[config.mk]
export PLATFORM = asap7
export DESIGN_NAME = cache_mem_arbiter_flat
export DESIGN_NICKNAME = d
export VERILOG_FILES = /design/src/rtl/mem_arb_pkg.sv /design/src/rtl/cache_mem_arbiter_if.sv /design/src/rtl/rr_pick.sv /design/src/rtl/cache_mem_arbiter.sv /design/src/flat_wrapper.sv
export SDC_FILE = /design/constraint.sdc
export NUM_CORES = 1
export LEC_CHECK = 0
export ABC_AREA = 1
export ABC_CLOCK_PERIOD_IN_PS = 615
export BUFFER_PORTS_ARGS = -buffer_cell BUFx4_ASAP7_75t_R
export CORE_ASPECT_RATIO = 2
export CORE_MARGIN = 0.75
export CORE_UTILIZATION = 30
export CORNER = BC
export DETAILED_ROUTE_END_ITERATION = 8
export PLACE_DENSITY = 0.71
export SLEW_MARGIN = 40
export SYNTH_ARGS = -nofsm -noshare
export SYNTH_HDL_FRONTEND = slang
export SYNTH_SLANG_ARGS = --single-unit
[constraint.sdc]
# times in ps, capacitances in fF
create_clock -name CLK -period 615 [get_ports CLK]
set_input_delay 0 -clock CLK [delete_from_list [all_inputs] [get_ports CLK]]
set_output_delay 0 -clock CLK [all_outputs]
set_load 3 [all_outputs]
[src/rtl/mem_arb_pkg.sv]
// Shared types for the cache/RAM arbiter: FSM states, requester class and bus word types.
package mem_arb_pkg;

    localparam int NCPU_DEF = 2;
    localparam int AW_DEF   = 32;
    localparam int DW_DEF   = 32;

    typedef logic [AW_DEF-1:0] addr_t;
    typedef logic [DW_DEF-1:0] word_t;

    typedef enum logic [1:0] {IDLE, ACCESS, DONE} arb_state_t;
    typedef enum logic {REQ_I, REQ_D} req_type_t;

endpackage

[src/rtl/cache_mem_arbiter_if.sv]
// Bundle of per-core icache/dcache request lines plus the shared RAM port.
interface cache_mem_arbiter_if
    import mem_arb_pkg::*;
#(
    parameter int NCPU = NCPU_DEF,
    parameter int AW   = AW_DEF,
    parameter int DW   = DW_DEF
);
    logic [NCPU-1:0]    iREN;
    logic [NCPU*AW-1:0] iaddr;
    logic [NCPU-1:0]    dREN;
    logic [NCPU-1:0]    dWEN;
    logic [NCPU*AW-1:0] daddr;
    logic [NCPU*DW-1:0] dstore;
    logic [NCPU-1:0]    iwait;
    logic [NCPU-1:0]    dwait;
    logic [NCPU*DW-1:0] iload;
    logic [NCPU*DW-1:0] dload;
    logic               ramREN;
    logic               ramWEN;
    logic [AW-1:0]      ramaddr;
    logic [DW-1:0]      ramstore;
    logic [DW-1:0]      ramload;
    logic               ram_rdy;

    // Caches and RAM model side.
    modport master (
        output iREN, iaddr, dREN, dWEN, daddr, dstore, ramload, ram_rdy,
        input  iwait, dwait, iload, dload, ramREN, ramWEN, ramaddr, ramstore
    );

    // Arbiter side.
    modport slave (
        input  iREN, iaddr, dREN, dWEN, daddr, dstore, ramload, ram_rdy,
        output iwait, dwait, iload, dload, ramREN, ramWEN, ramaddr, ramstore
    );
endinterface

[src/rtl/rr_pick.sv]
// Round-robin picker: first set request at or after ptr, wrapping around; one-hot grant.
module rr_pick #(
    parameter int N  = 2,
    parameter int PW = (N > 1) ? $clog2(N) : 1
) (
    input  logic [N-1:0]  req,
    input  logic [PW-1:0] ptr,
    output logic [N-1:0]  grant,
    output logic          valid
);
    logic found;

    // Two passes: positions from ptr upward, then the wrapped positions below ptr.
    always_comb begin
        grant = '0;
        found = 1'b0;
        for (int c = 0; c < N; c++) begin
            if (!found && c >= int'(ptr) && req[c]) begin
                grant[c] = 1'b1;
                found    = 1'b1;
            end
        end
        for (int c = 0; c < N; c++) begin
            if (!found && c < int'(ptr) && req[c]) begin
                grant[c] = 1'b1;
                found    = 1'b1;
            end
        end
    end

    assign valid = |req;
endmodule

[src/rtl/cache_mem_arbiter.sv]
// Shares one RAM port among the icache/dcache of NCPU cores: dcache first, round-robin within a class,
// IDLE -> ACCESS -> DONE per transfer with a single-cycle wait release.
module cache_mem_arbiter
    import mem_arb_pkg::*;
#(
    parameter int NCPU = NCPU_DEF,
    parameter int AW   = AW_DEF,
    parameter int DW   = DW_DEF
) (
    input logic                CLK,
    input logic                nRST,
    cache_mem_arbiter_if.slave bus
);
    localparam int CW = (NCPU > 1) ? $clog2(NCPU) : 1;

    arb_state_t      state;
    req_type_t       gtype;
    logic            gwrite;
    logic [CW-1:0]   gcore;
    logic [CW-1:0]   rr_ptr;

    logic [NCPU-1:0] dreq;
    logic [NCPU-1:0] d_grant;
    logic [NCPU-1:0] i_grant;
    logic            d_valid;
    logic            i_valid;
    logic [CW-1:0]   d_idx;
    logic [CW-1:0]   i_idx;
    logic            req_live;
    logic            active;
    logic            done_now;
    int              addr_base;
    int              data_base;

    assign dreq = bus.dREN | bus.dWEN;

    rr_pick #(.N(NCPU), .PW(CW)) u_pick_d (
        .req   (dreq),
        .ptr   (rr_ptr),
        .grant (d_grant),
        .valid (d_valid)
    );

    rr_pick #(.N(NCPU), .PW(CW)) u_pick_i (
        .req   (bus.iREN),
        .ptr   (rr_ptr),
        .grant (i_grant),
        .valid (i_valid)
    );

    always_comb begin
        d_idx = '0;
        i_idx = '0;
        for (int c = 0; c < NCPU; c++) begin
            if (d_grant[c]) d_idx = CW'(c);
            if (i_grant[c]) i_idx = CW'(c);
        end
    end

    // RAM side follows the granted core's live request, so a dropped request aborts at once
    // and an asynchronous reset (state -> IDLE) kills the strobes immediately.
    always_comb begin
        addr_base    = int'(gcore) * AW;
        data_base    = int'(gcore) * DW;
        req_live     = (gtype == REQ_D) ? dreq[gcore] : bus.iREN[gcore];
        active       = (state == ACCESS) && req_live;
        done_now     = active && bus.ram_rdy;
        bus.ramREN   = active && !gwrite;
        bus.ramWEN   = active && gwrite;
        bus.ramaddr  = '0;
        bus.ramstore = '0;
        bus.iwait    = '1;
        bus.dwait    = '1;
        bus.iload    = '0;
        bus.dload    = '0;
        if (active) begin
            bus.ramaddr = (gtype == REQ_D) ? bus.daddr[addr_base +: AW] : bus.iaddr[addr_base +: AW];
            if (gwrite) bus.ramstore = bus.dstore[data_base +: DW];
        end
        if (done_now) begin
            if (gtype == REQ_D) begin
                bus.dwait[gcore] = 1'b0;
                if (!gwrite) bus.dload[data_base +: DW] = bus.ramload;
            end else begin
                bus.iwait[gcore] = 1'b0;
                bus.iload[data_base +: DW] = bus.ramload;
            end
        end
    end

    always_ff @(posedge CLK or negedge nRST) begin
        if (!nRST) begin
            state  <= IDLE;
            rr_ptr <= '0;
            gcore  <= '0;
            gtype  <= REQ_I;
            gwrite <= 1'b0;
        end else begin
            case (state)
                IDLE: begin
                    if (d_valid) begin
                        gcore  <= d_idx;
                        gtype  <= REQ_D;
                        gwrite <= bus.dWEN[d_idx];
                        state  <= ACCESS;
                    end else if (i_valid) begin
                        gcore  <= i_idx;
                        gtype  <= REQ_I;
                        gwrite <= 1'b0;
                        state  <= ACCESS;
                    end
                end
                ACCESS: begin
                    if (!req_live)        state <= IDLE;
                    else if (bus.ram_rdy) state <= DONE;
                end
                DONE: begin
                    rr_ptr <= (gcore == CW'(NCPU - 1)) ? '0 : gcore + CW'(1);
                    state  <= IDLE;
                end
                default: state <= IDLE;
            endcase
        end
    end
endmodule

[src/flat_wrapper.sv]
// flat-port wrapper written by rule: the top's interface ports become plain ports
module cache_mem_arbiter_flat import mem_arb_pkg::*;
#(
    parameter int NCPU = NCPU_DEF,
    parameter int AW   = AW_DEF,
    parameter int DW   = DW_DEF
)
  (CLK, nRST, bus_iREN, bus_iaddr, bus_dREN, bus_dWEN, bus_daddr, bus_dstore, bus_ramload, bus_ram_rdy, bus_iwait, bus_dwait, bus_iload, bus_dload, bus_ramREN, bus_ramWEN, bus_ramaddr, bus_ramstore);
  cache_mem_arbiter_if #(.NCPU(NCPU), .AW(AW), .DW(DW)) bus_i ();
  input logic CLK;
  input logic nRST;
  input wire logic [$bits(bus_i.iREN)-1:0] bus_iREN;
  input wire logic [$bits(bus_i.iaddr)-1:0] bus_iaddr;
  input wire logic [$bits(bus_i.dREN)-1:0] bus_dREN;
  input wire logic [$bits(bus_i.dWEN)-1:0] bus_dWEN;
  input wire logic [$bits(bus_i.daddr)-1:0] bus_daddr;
  input wire logic [$bits(bus_i.dstore)-1:0] bus_dstore;
  input wire logic [$bits(bus_i.ramload)-1:0] bus_ramload;
  input wire logic [$bits(bus_i.ram_rdy)-1:0] bus_ram_rdy;
  output wire logic [$bits(bus_i.iwait)-1:0] bus_iwait;
  output wire logic [$bits(bus_i.dwait)-1:0] bus_dwait;
  output wire logic [$bits(bus_i.iload)-1:0] bus_iload;
  output wire logic [$bits(bus_i.dload)-1:0] bus_dload;
  output wire logic [$bits(bus_i.ramREN)-1:0] bus_ramREN;
  output wire logic [$bits(bus_i.ramWEN)-1:0] bus_ramWEN;
  output wire logic [$bits(bus_i.ramaddr)-1:0] bus_ramaddr;
  output wire logic [$bits(bus_i.ramstore)-1:0] bus_ramstore;
  assign bus_i.iREN = bus_iREN;
  assign bus_i.iaddr = bus_iaddr;
  assign bus_i.dREN = bus_dREN;
  assign bus_i.dWEN = bus_dWEN;
  assign bus_i.daddr = bus_daddr;
  assign bus_i.dstore = bus_dstore;
  assign bus_i.ramload = bus_ramload;
  assign bus_i.ram_rdy = bus_ram_rdy;
  assign bus_iwait = bus_i.iwait;
  assign bus_dwait = bus_i.dwait;
  assign bus_iload = bus_i.iload;
  assign bus_dload = bus_i.dload;
  assign bus_ramREN = bus_i.ramREN;
  assign bus_ramWEN = bus_i.ramWEN;
  assign bus_ramaddr = bus_i.ramaddr;
  assign bus_ramstore = bus_i.ramstore;
  cache_mem_arbiter #(.NCPU(NCPU), .AW(AW), .DW(DW)) u_core (.CLK(CLK), .nRST(nRST), .bus(bus_i));
endmodule
## Yosys cells after proc, flatten, opt, wreduce, memory -nomap -nowiden

Cells that the tools add are included.

- Register bits after elaboration: 6
- Bits in latches: 0
- RAM bits: 0
- Bits in read-only memories: 0
- Bits of input ports: 233
- Output and inout bits: 198
- Logic and storage cells: 80
- Memories: 0

- Add/subtract/negate cells: 2
- $mul: 0
- Divide/modulo/power cells: 0
- Order comparisons: 4
- Equal/unequal tests: 4
- Shift operators: 5
- Multiplexer cells: 39
- Bitwise operators: 3
- Reductions and logical operators: 18

Operator list:

| cell | count |
|---|---|
| 64-bit two-way mux | 5 |
| 64-bit by 7-bit indexed part select with 32-bit output | 3 |
| 32-bit two-way mux | 4 |
| 64-bit AND | 1 |
| 32-bit by 33-bit variable shift with 64-bit output (first input constant) | 1 |
| 32-bit by 33-bit indexed part select with 64-bit output | 1 |
| 6-bit negator with 33-bit output | 1 |
| 1-bit two-way mux | 20 |
| 2-bit two-way mux | 8 |
| 1-bit logical AND | 9 |
| 1-bit by 2-bit < comparator with 1-bit output (second input constant) | 2 |
| 2-bit one-hot mux with 2 select lines | 1 |
| 2-bit AND reduction | 2 |
| 2-bit OR reduction | 2 |
| 1-bit zero test | 3 |
| 3-bit by 1-bit != test with 1-bit output (second input constant) | 1 |
| 3-bit != test (second input constant) | 1 |
| 2-bit by 1-bit == test with 1-bit output (second input constant) | 1 |
| 2-bit == test (second input constant) | 1 |
| 2-bit zero test | 1 |
| 2-bit inverter | 1 |
| 2-bit bitwise OR | 1 |
| 2-bit nonzero test | 1 |
| 1-bit adder (second input constant) | 1 |
| other kinds (3) | 3 |

## Longest topological paths before layout

Gate-level depths: netlist of run 1.

- Depth in word-level cells: 10
- Gate-level depth with buffers: 8
- Mapped depth without buffers: 7

## By module

From an unflattened synthesis of run 1, not the netlist that was laid out.

- Cells, all modules: 498
- Area, all modules: 48.537 µm²

By module, submodules not included:

| module | instances | cells each | area an instance (µm²) | sequential area each (µm²) |
|---|---|---|---|---|
| cache_mem_arbiter | 1 | 486 | 47.575 | 2.274 |
| rr_pick | 2 | 6 | 0.481 | 0.000 |

## Worst setup path after synthesis of run 1

No wires, ideal clock.

- Kind: register to output
- Start: register u_core.gcore
- End: output bus_ramaddr[11]
- Data arrival time: 209.3 ps
- Required time: 615.0 ps
- Slack: 405.7 ps
- Stages on the path, launching flop included: 8
- Buffers on the path: 3
- Cells stage by stage: DFFASRHQNx1 -> BUFx3 -> AND2x2 -> OAI21x1 -> AOI21x1 -> BUFx3 -> BUFx3 -> OA21x2

- Longest elaborated chain between the ends: 5
- Elaborated cells between the ends (all ways): 10
- Classes of those cells: 2 x shift; 7 x mux; 1 x reduce/logical

RTL lines:

| what | RTL line | text |
|---|---|---|
| start, declared | cache_mem_arbiter.sv:19 | `logic [CW-1:0] gcore;` |
| start signal, assigned | cache_mem_arbiter.sv:102 | `gcore <= d_idx;` |
| start signal, assigned | cache_mem_arbiter.sv:107 | `gcore <= i_idx;` |
| parallel branches: the longest is 4 deep, another holds 64-bit by 7-bit indexed part select with 32-bit output | - |  |
| 32-bit two-way mux * | cache_mem_arbiter.sv:76 | `if (active) begin` |
| end, declared | flat_wrapper.sv:26 | `output wire logic [$bits(bus_i.ramaddr)-1:0] bus_ramaddr;` |

Every way passes the cells marked *. The select of a mux whose other input is x is not followed.

## Worst setup path after layout of run 1

- Start: register u_core.gcore
- End: output bus_dload[40]

- Longest elaborated chain between the ends: 6
- Elaborated cells between the ends (all ways): 14
- Classes of those cells: 1 x add/sub; 2 x shift; 8 x mux; 1 x bitwise; 2 x reduce/logical

RTL lines:

| what | RTL line | text |
|---|---|---|
| 6-bit negator with 33-bit output / 1-bit two-way mux (equally long branches) | cache_mem_arbiter.sv:83, cache_mem_arbiter.sv:65 |  |
| 32-bit by 33-bit indexed part select with 64-bit output, or another cell as far along | cache_mem_arbiter.sv:83 | `if (!gwrite) bus.dload[data_base +: DW] = bus.ramload;` |
| 64-bit AND (no line) / 1-bit two-way mux (equally long branches) | - |  |
| 64-bit two-way mux / 1-bit logical AND (equally long branches) | cache_mem_arbiter.sv:83, cache_mem_arbiter.sv:66 |  |
| 64-bit two-way mux / 1-bit logical AND (equally long branches) | cache_mem_arbiter.sv:81, cache_mem_arbiter.sv:67 |  |
| 64-bit two-way mux * | cache_mem_arbiter.sv:80 | `if (done_now) begin` |
| end, declared | flat_wrapper.sv:23 | `output wire logic [$bits(bus_i.dload)-1:0] bus_dload;` |

Mark *: on every way between the ends. The rest lies on a longest branch, timed or not. The select of a mux whose other input is x is not followed.

==> results of run 1 <==
-- area by class of cell --
class / count / share of cell area (%)
clock buffers: 3 / 0.332
inverters: 46 / 2.22
multi-input cells: 392 / 41.9
flip-flops and latches: 6 / 2.47
well taps: 130 / 4.11
tie cells: 6 / 0.285
repair buffers: 441 / 48.7
-- critical path: stages, from the launching register on --
cell and delay (ps):
DFFASRHQNx1_ASAP7_75t_R 38, BUFx3_ASAP7_75t_R 34, INVx2_ASAP7_75t_R 51, NAND2x1_ASAP7_75t_R 29, INVx1_ASAP7_75t_R 60, NAND3x2_ASAP7_75t_R 101
NOR2x1_ASAP7_75t_R 21, BUFx4_ASAP7_75t_R 27
-- routing by layer --
layer  GRT usage (%)  vias up  routed length, um  part of all wire, %
M2              27.7     3005                751                   33
M7                 0        -                  0                    0
M4              6.73      197                322                   14
M3              24.0      594                945                   42
M5              7.05        0                227                   10
M6                 0        0                  0                    0
M1                 -     2417                  -                    -
-- layout by cell type, fill, tap and decap left out, types with 32 or more instances in the layout --
master               synthesis  layout
AO22x1_ASAP7_75t_R          64      64
NAND2x1_ASAP7_75t_R         38      38
NOR2x1_ASAP7_75t_R         137     137
OA21x2_ASAP7_75t_R          33      33
AO21x1_ASAP7_75t_R          36      36
BUFx4_ASAP7_75t_R            0     433
AND3x1_ASAP7_75t_R          32      32
INVx1_ASAP7_75t_R           44      44
AND2x2_ASAP7_75t_R          41      41
-- state kept, by name, indices dropped and copies added, names as in the netlist --
signal         flops
u_core.gcore       1
u_core.gtype       1
u_core.gwrite      1
u_core.rr_ptr      1
u_core.state       2
-- path summary, 6_finish.rpt --
kind	startpoint	to
setup / recovery	u_core.gcore$_DFFE_PN0P_	bus_dload[40]
hold / removal	nRST	u_core.rr_ptr$_DFFE_PN0P_
setup reg to reg	u_core.gcore$_DFFE_PN0P_	u_core.state[0]$_DFFE_PN0P_
hold reg to reg	u_core.rr_ptr$_DFFE_PN0P_	u_core.rr_ptr$_DFFE_PN0P_
max in group asynchronous	nRST	u_core.gtype$_DFFE_PN0P_
min in group CLK	bus_iREN[0]	u_core.gcore$_DFFE_PN0P_
-- power groups by stage --
stage | clock network, mW | logic [mW] | registers, mW
after floorplan | 0 | 0.513 | 0.0321
after global placement | 0 | 0.717 | 0.0320
after detailed placement | 0 | 0.726 | 0.0323
after CTS | 0.0168 | 0.730 | 0.0321
after global routing | 0.0177 | 0.758 | 0.0325
final | 0.0166 | 0.728 | 0.0320
-- timing repair --
action,4_1_cts,5_1_grt
setup endpoints to repair,0,0
hold endpoints to repair,9,0
setup buffers,0,0
hold buffers,6,0
-- cells by family (layout without fill, tap and decap cells) --
logic type | Yosys count | in the layout | synth area share [%]
AOI/OAI and AO/OA | 140 | 140 | 33.7
buffers and inverters | 92 | 490 | 12.3
DFF | 6 | 6 | 4.88
other | 1 | 6 | 0.0938
and+or+nand+nor | 252 | 252 | 49.0
-- per-stage QoR --
stage	worst slack [ps]	utilization, %
floorplan	406	-
global placement	233	59.0
detailed placement	238	59.2
CTS	202	59.7
global route	168	59.7
finish	187	59.7
==> impl_metrics.tcl, run 1 <==
set metrics [dict create \
    total_negative_setup_slacks_ps 0 \
    drive_above_1_share_pct 58.6 \
    post_cts_resized 0 \
    source_to_sink_clock_delay_at_the_later_pin_of_the_worst_skew_pair_ps 34 \
    detailed_place_hpwl_um 1920 \
    grt_pass1_vias 6223 \
    finalHoldViolCount 0 \
    layout.cells.non_filler 1024 \
    finalWorstPathRequiredPeriod_ps 428 \
    track_usage_pct 13.3 \
    sequential_element_share_of_the_synthesized_area_pct 4.88 \
    start_kind "flip-flop" \
    grt_setup_unrepaired "false" \
    critPathArrivalTime_ps 428 \
    critical_path_peak_fanout 39 \
    fin_area_um2 92.1 \
    ff2ff_setup_slack_ps 362 \
    insertedDiodeCount 0 \
    syn-cell-area_um2 46.7 \
    first_pass_grt_wire_length_um 3370 \
    fill_cells 900 \
    fmax_ghz 2.34 \
    finalClockSkew_ps 0.763 \
    floorplan.die_area_um2 197 \
    setup-violations-final 0 \
    syn_avg_cell_area_um2 0.0950 \
    synth_cell_types 17 \
    synthArstFlopShare_pct 100 \
    hold-worst-slack_ps 1.53 \
    synthDominantCellAreaShare_pct 25.7 \
    gr-total-overflow 0 \
    io_buffer_count 430 \
    status "completed" \
    clock_sink_count 6 \
    netlist.top_cell.by_area "NOR2x1_ASAP7_75t_R" \
    nature_of_the_critical_path_endpoint "output port" \
    drv.max_cap_violation_count 0 \
    postSynthRegisterBits 6 \
    min-delay-path-class "input port to async pin" \
    clock_tree_from_tritoncts "done" \
    cts.clk_slew.worst_paths_ps 8 \
    antenna_left 0 \
    fin_total_pwr_mw 0.777 \
    post_dp_cell_area_um2 91.4 \
    dr_total_vias 6213 \
    cts_made_buffers 3 \
    power.net_switching_mw 0.381 \
    comb_power_share_pct 93.8 \
    ff_latch_area_um2 2.27 \
    firstDrtPassIters 3 \
    cts-root-to-sink-buffers 2 \
    required_ps 615 \
    synth_top_flop_cell "DFFASRHQNx1_ASAP7_75t_R" \
    drt_iter0_markers 74 \
    worstMarginPinSlew_ps 186 \
    die_h_um 19.1 \
    finalNetCount 1129 \
    worst_ir_drop_vdd_mv 4.58 \
    slew_headroom_pct 41.8 \
    synth_area_leaders "NOR2x1_ASAP7_75t_R, AO22x1_ASAP7_75t_R, AND2x2_ASAP7_75t_R" \
    final-max-slew-violation-count 0 \
    synthesis.instances 491 \
    pin_count 431 \
    post-synth-top-count-cell "NOR2x1_ASAP7_75t_R" \
    detail_routed_net_length_per_standard_cell_um 2.19 \
    finalWirelength_um 2250 \
    placement_rows 65 \
    synth.top_cells.by_count "NOR2x1_ASAP7_75t_R, AO22x1_ASAP7_75t_R, INVx1_ASAP7_75t_R" \
    design.core.area_um2 154 \
    floorplan.initialDensity_pct 30.2 \
    multi_input_area_um2 38.6 \
    sw_frac_of_total_pct 49.0 \
    seq_power_share_pct 4.1 \
    power_leakage_nw 61.5 \
    cts-root-buf "BUFx4_ASAP7_75t_R" \
    clkPwrFrac_pct 2.1 \
    min_period_over_period_pct 69.5 \
    vias_per_cell 6.07 \
    syn2layout_area_growth_pct 97.5 \
    remaining_drc_errors 0 \
    htree_levels 1 \
    place.detailed.instances 1015 \
    grt_max_degree 54 \
    synth.yosys.warnings 1 \
    gp_congestion 0.622 \
    power.internal_mw 0.396 \
    die_x_um 10.3 \
    p_per_area_mw_per_mm2 8430 \
    r2r_cells 8 \
    timing.setup.critical_path_class "flip-flop to output port" \
]
Note: power is estimated with default switching activity, not from simulation.
==> run 2, diff against run 1 <==
ABC_AREA = 0   (was 1)
ABC_CLOCK_PERIOD_IN_PS = 350   (was 615)
PLACE_DENSITY = 0.73   (was 0.71)
clock period = 350 ps   (was 615 ps; I/O delays follow)
==> impl_metrics.tcl, run 2 <==
set metrics [dict create \
    cts_hold_buffers 6 \
    required_ps 350 \
    synth_area_leaders "AND2x2_ASAP7_75t_R, AND3x1_ASAP7_75t_R, AO21x1_ASAP7_75t_R" \
    grt_setup_unrepaired "false" \
    critical_path_peak_fanout 66 \
    timing.critical_path.slowest_stage_cell "DFFASRHQNx1_ASAP7_75t_R" \
    clock_sink_count 6 \
    synthesis.instances 536 \
    cts-root-buf "BUFx4_ASAP7_75t_R" \
    worst_ir_drop_vdd_mv 7.60 \
    drive_above_1_share_pct 70.7 \
    detail_routed_net_length_per_standard_cell_um 2.04 \
    synthArstFlopShare_pct 100 \
    crit_path_cell_trace "INVx2 > BUFx3 > AO21x1 > OR2x2 > OA211x2 > BUFx4" \
    syn-cell-area_um2 49.1 \
    dr_total_vias 6523 \
    post-synth-top-count-cell "AND2x2_ASAP7_75t_R" \
    status "completed" \
    netlist.top_cell.by_area "AND2x2_ASAP7_75t_R" \
    largest_reg_flops 2 \
    detailed_place_hpwl_um 1820 \
    final-max-slew-violation-count 0 \
    largest_register "u_core.state" \
    finalHoldViolCount 0 \
    insertedDiodeCount 0 \
    fill_cells 913 \
    cts_made_buffers 3 \
    finalNetCount 1164 \
    htree_levels 1 \
    hold-worst-slack_ps 2.57 \
    slew_headroom_pct 45.5 \
    cts-root-to-sink-buffers 2 \
    design.core.area_um2 161 \
    mostFrequentLayoutCell "BUFx4_ASAP7_75t_R" \
    clock_tree_from_tritoncts "done" \
    drv.max_cap_violation_count 0 \
    p_per_area_mw_per_mm2 15900 \
    power_leakage_nw 72.0 \
    floorplan.initialDensity_pct 30.6 \
    grt_max_degree 131 \
    gp_congestion 0.574 \
    post_cts_resized 0 \
    main_combinational_cell_family_by_area_after_synthesis "simple AND/OR/NAND/NOR gates" \
    synth_compound_gate_area_share_pct 28.1 \
    io_buffer_count 430 \
    track_usage_pct 12.1 \
    vias_per_cell 6.15 \
    timing.setup.critical_path_class "flip-flop to output port" \
    nature_of_the_critical_path_endpoint "output port" \
    critPathArrivalTime_ps 293 \
    place_ws_ps 96.8 \
    fmax_ghz 3.42 \
    yosys.area_share.adder_pct 0 \
    finalClockSkew_ps 0.625 \
    die_h_um 19.6 \
    synth_top_flop_cell "DFFASRHQNx1_ASAP7_75t_R" \
    synth_xor_area_share_pct 0 \
    total_negative_setup_slacks_ps 0 \
    most_frequent_cells_in_the_layout "BUFx4_ASAP7_75t_R, AND2x2_ASAP7_75t_R, AND3x1_ASAP7_75t_R" \
    synth_cell_types 24 \
    worstMarginPinSlew_ps 174 \
    synth.yosys.warnings 1 \
    min_period_over_period_pct 83.6 \
    die_x_um 10.5 \
    setup_ws_ps 57.5 \
    sequential_element_share_of_the_synthesized_area_pct 4.63 \
    floorplan.die_area_um2 207 \
    drt_iter0_markers 197 \
    setup-violations-final 0 \
    post_synthesis_share_of_cell_area_spent_on_and_or_nand_and_nor_gates_pct 56.9 \
    remaining_drc_errors 0 \
    syn_avg_cell_area_um2 0.0916 \
    source_to_sink_clock_delay_at_the_later_pin_of_the_worst_skew_pair_ps 34 \
    synth.top_cells.by_count "AND2x2_ASAP7_75t_R, AND3x1_ASAP7_75t_R, AO21x1_ASAP7_75t_R" \
    cpPeakStageDelay_ps 75 \
    min-delay-path-class "input port to async pin" \
    pin_count 431 \
    syn2layout_area_growth_pct 91.8 \
    firstDrtPassIters 4 \
    synthDominantCellAreaShare_pct 24.2 \
    finalWirelength_um 2160 \
    finalWorstPathRequiredPeriod_ps 293 \
    start_kind "flip-flop" \
    fin_total_pwr_mw 1.50 \
    placement_rows 66 \
    postSynthRegisterBits 6 \
    grt_pass1_vias 6239 \
    cts.clk_slew.worst_paths_ps 9 \
    gr-total-overflow 0 \
    antenna_left 0 \
    postCtsSetupRepairBufs 0 \
    first_pass_grt_wire_length_um 3240 \
]
## run 2: power breakdown
| part | internal (mW) | switching [mW] | leakage (nW) | total, mW |
|---|---|---|---|---|
| Combinational | 0.746 | 0.656 | 71.1 | 1.40 |
| Sequential | 0.0439 | 0.0240 | 0.695 | 0.0679 |
| Clock | 0.0203 | 0.00960 | 0.228 | 0.0299 |
## run 2: area by class of cell
cell class,instances,area (um^2),share of cell area (%)
clock buffers,3,0.306,0.325
inverters,12,0.554,0.588
multi-input cells,457,41.7,44.3
flip-flops and latches,6,2.27,2.41
well taps,132,3.85,4.09
tie cells,6,0.262,0.279
repair buffers,445,45.2,48.0
## run 2: final timing paths
| check | startpoint | end | slack [ps] | cells after the start |
|---|---|---|---|---|
| min in group CLK | bus_ram_rdy | u_core.state[1]$_DFFE_PN0P_ | 4 | 3 |
| min | nRST | u_core.gcore$_DFFE_PN0P_ | 3 | 4 |
| max reg2reg | u_core.gtype$_DFFE_PN0P_ | u_core.state[1]$_DFFE_PN0P_ | 126 | 4 |
| min reg2reg | u_core.state[1]$_DFFE_PN0P_ | u_core.rr_ptr$_DFFE_PN0P_ | 54 | 2 |
| max in group asynchronous | nRST | u_core.rr_ptr$_DFFE_PN0P_ | 336 | 4 |
| max | u_core.gtype$_DFFE_PN0P_ | bus_ramaddr[5] | 57 | 6 |
## run 2: cells by family (layout without fill, tap and decap cells)
| kind of cell | Yosys count | in the layout |
|---|---|---|
| AO/OA/AOI/OAI | 141 | 141 |
| buffers and inverters | 72 | 460 |
| flip-flops | 6 | 6 |
| other | 1 | 6 |
| AND/OR/NAND/NOR | 316 | 316 |
## run 2: stage by stage
step                      area, um^2  utilization [%]  instances
final                           94.2             58.6       1061
after detailed placement        93.5             58.2       1052
after CTS                       94.2             58.6       1061
after floorplan                 49.3                -        541
after global routing            94.2             58.6       1061
after global placement          93.5             58.2       1052
## run 2: per-layer routing
metal	global-route usage (%)	routed length, um	vias up
M7	0	0	-
M1	-	-	2642
M2	23.0	669	3081
M6	0	0	0
M4	7.08	327	231
M3	22.3	920	569
M5	7.74	247	0
## run 2: critical path: cells and delay by family, from the launching register on
| family | cells | cell delay, ps |
|---|---|---|
| AO/OA/AOI/OAI | 2 | 60 |
| flip-flops | 1 | 75 |
| AND/OR/NAND/NOR | 1 | 16 |
| buffers and inverters | 3 | 77 |
==> run 3, diff against run 2 <==
ABC_CLOCK_PERIOD_IN_PS = 265   (was 350)
clock period = 265 ps   (was 350 ps; I/O delays follow)
==> impl_metrics.tcl, run 3 (same netlist as run 2, synthesis figures left out) <==
set metrics [dict create \
    antenna_left 0 \
    crit_path_cell_trace "INVx2 > OA31x2 > AND4x1 > BUFx3 > AND3x1 > BUFx4" \
    wl_m2_um 663 \
    largest_reg_flops 2 \
    grt_pass1_vias 6330 \
    fmax_ghz 3.78 \
    insertedDiodeCount 0 \
    drive_above_1_share_pct 70.9 \
    power_leakage_nw 72.7 \
    dr_total_vias 6574 \
    grtUsagem2_pct 23.3 \
    final-max-slew-violation-count 0 \
    worst_ir_drop_vdd_mv 10.6 \
    critical_path_peak_fanout 32 \
    postCtsSetupRepairBufs 0 \
    min_period_over_period_pct 99.9 \
    finalWorstPathRequiredPeriod_ps 265 \
    drv.max_cap_violation_count 0 \
    syn2layout_area_growth_pct 93.3 \
    grt_setup_unrepaired "true" \
    clock_tree_from_tritoncts "done" \
    total_negative_setup_slacks_ps 0 \
    fill_cells 916 \
    first_pass_grt_wire_length_um 3220 \
    vias_per_cell 6.17 \
    ff2ff_setup_slack_ps 48 \
    cts_made_buffers 3 \
    min-delay-path-class "input port to async pin" \
    setup-violations-final 0 \
    pin_count 431 \
    path_delay_family "buffers and inverters" \
    place_ws_ps 41.0 \
    gr-total-overflow 0 \
    detailed_place_hpwl_um 1830 \
    start_kind "flip-flop" \
    path_buf_inv 3 \
    clock_sink_count 6 \
    die_h_um 19.6 \
    largest_register "u_core.state" \
    cts-root-to-sink-buffers 2 \
    htree_levels 1 \
    gp_congestion 0.582 \
    timing.setup.critical_path_class "flip-flop to output port" \
    grt_max_degree 68 \
    cts.clk_slew.worst_paths_ps 9 \
    firstDrtPassIters 4 \
    setup_ws_ps 0.282 \
    mostFrequentLayoutCell "BUFx4_ASAP7_75t_R" \
    remaining_drc_errors 0 \
    placement_rows 66 \
    cpPeakStageDelay_ps 55 \
    timing.critical_path.slowest_stage_cell "DFFASRHQNx1_ASAP7_75t_R" \
    m3WireLength_um 905 \
    cp.depth 6 \
    nature_of_the_critical_path_endpoint "output port" \
    fin_total_pwr_mw 2.01 \
    io_buffer_count 430 \
    hold-worst-slack_ps 1.84 \
    m4RoutedLength_um 331 \
    finalWirelength_um 2160 \
    die_x_um 10.5 \
    finalHoldViolCount 0 \
    status "completed" \
    most_frequent_cells_in_the_layout "BUFx4_ASAP7_75t_R, AND2x2_ASAP7_75t_R, AND3x1_ASAP7_75t_R" \
    grt.m4_usage_pct 6.63 \
    grt_util_m3_pct 21.7 \
    floorplan.initialDensity_pct 30.6 \
    critPathArrivalTime_ps 265 \
    track_usage_pct 12.1 \
    r2r_cells 4 \
    required_ps 265 \
    floorplan.die_area_um2 207 \
    detail_routed_net_length_per_standard_cell_um 2.02 \
    source_to_sink_clock_delay_at_the_later_pin_of_the_worst_skew_pair_ps 34 \
    p_per_area_mw_per_mm2 21200 \
    globalRoute.busiestLayer "M2" \
    design.core.area_um2 161 \
    slew_headroom_pct 61.4 \
    finalClockSkew_ps 1.01 \
    finalNetCount 1169 \
    worstMarginPinSlew_ps 124 \
    cts-root-buf "BUFx4_ASAP7_75t_R" \
    drt_iter0_markers 206 \
]
## run 3: metrics by stage
stage | area (um^2) | instances | util [%]
after floorplan | 49.3 | 541 | -
after detailed placement | 94.2 | 1058 | 58.6
after global placement | 94.2 | 1058 | 58.6
after global routing | 94.9 | 1066 | 59.1
after CTS | 94.9 | 1066 | 59.0
final | 94.9 | 1066 | 59.1
## run 3: area by class of cell
type	count	area [um^2]	share of cell area (%)
clock buffer	3	0.306	0.323
inverter	12	0.554	0.584
multi-input combinational	457	41.7	44.0
sequential	6	2.27	2.40
tap	132	3.85	4.06
tie	6	0.262	0.276
timing repair buffer	450	45.9	48.4
## run 3: power breakdown
group	total (mW)	leakage (nW)	internal, mW	switching, mW
Sequential	0.0824	0.695	0.0580	0.0244
Clock	0.0388	0.228	0.0268	0.0120
Combinational	1.89	71.8	1.00	0.885
Total	2.01	72.7	1.09	0.921
## run 3: worst paths after layout
path | endpoint | start
setup / recovery | bus_dload[9] | u_core.gcore$_DFFE_PN0P_
hold / removal | u_core.gcore$_DFFE_PN0P_ | nRST
setup reg to reg | u_core.state[1]$_DFFE_PN0P_ | u_core.gcore$_DFFE_PN0P_
hold reg to reg | u_core.rr_ptr$_DFFE_PN0P_ | u_core.state[1]$_DFFE_PN0P_
max in group asynchronous | u_core.gwrite$_DFFE_PN0P_ | nRST
min in group CLK | u_core.gwrite$_DFFE_PN0P_ | bus_dWEN[0]
## run 3: metal layers
layer  share of wire [%]  vias to the layer above
M7                     0                        -
M6                     0                        0
M5                    12                        0
M4                    15                      232
M3                    42                      570
M2                    31                     3120
M1                     -                     2652
## run 3: what timing repair did
action | CTS | global route
resized for setup | 0 | 2
hold buffers | 5 | 0
setup endpoints to repair | 0 | 82
hold endpoints to repair | 9 | 0
## run 3: worst reg2reg max path, delay by kind of cell (launching register included)
family | cells | stage delay [ps]
compound gates | 1 | 38
buf+inv | 1 | 28
flops | 1 | 55
simple gates | 2 | 83
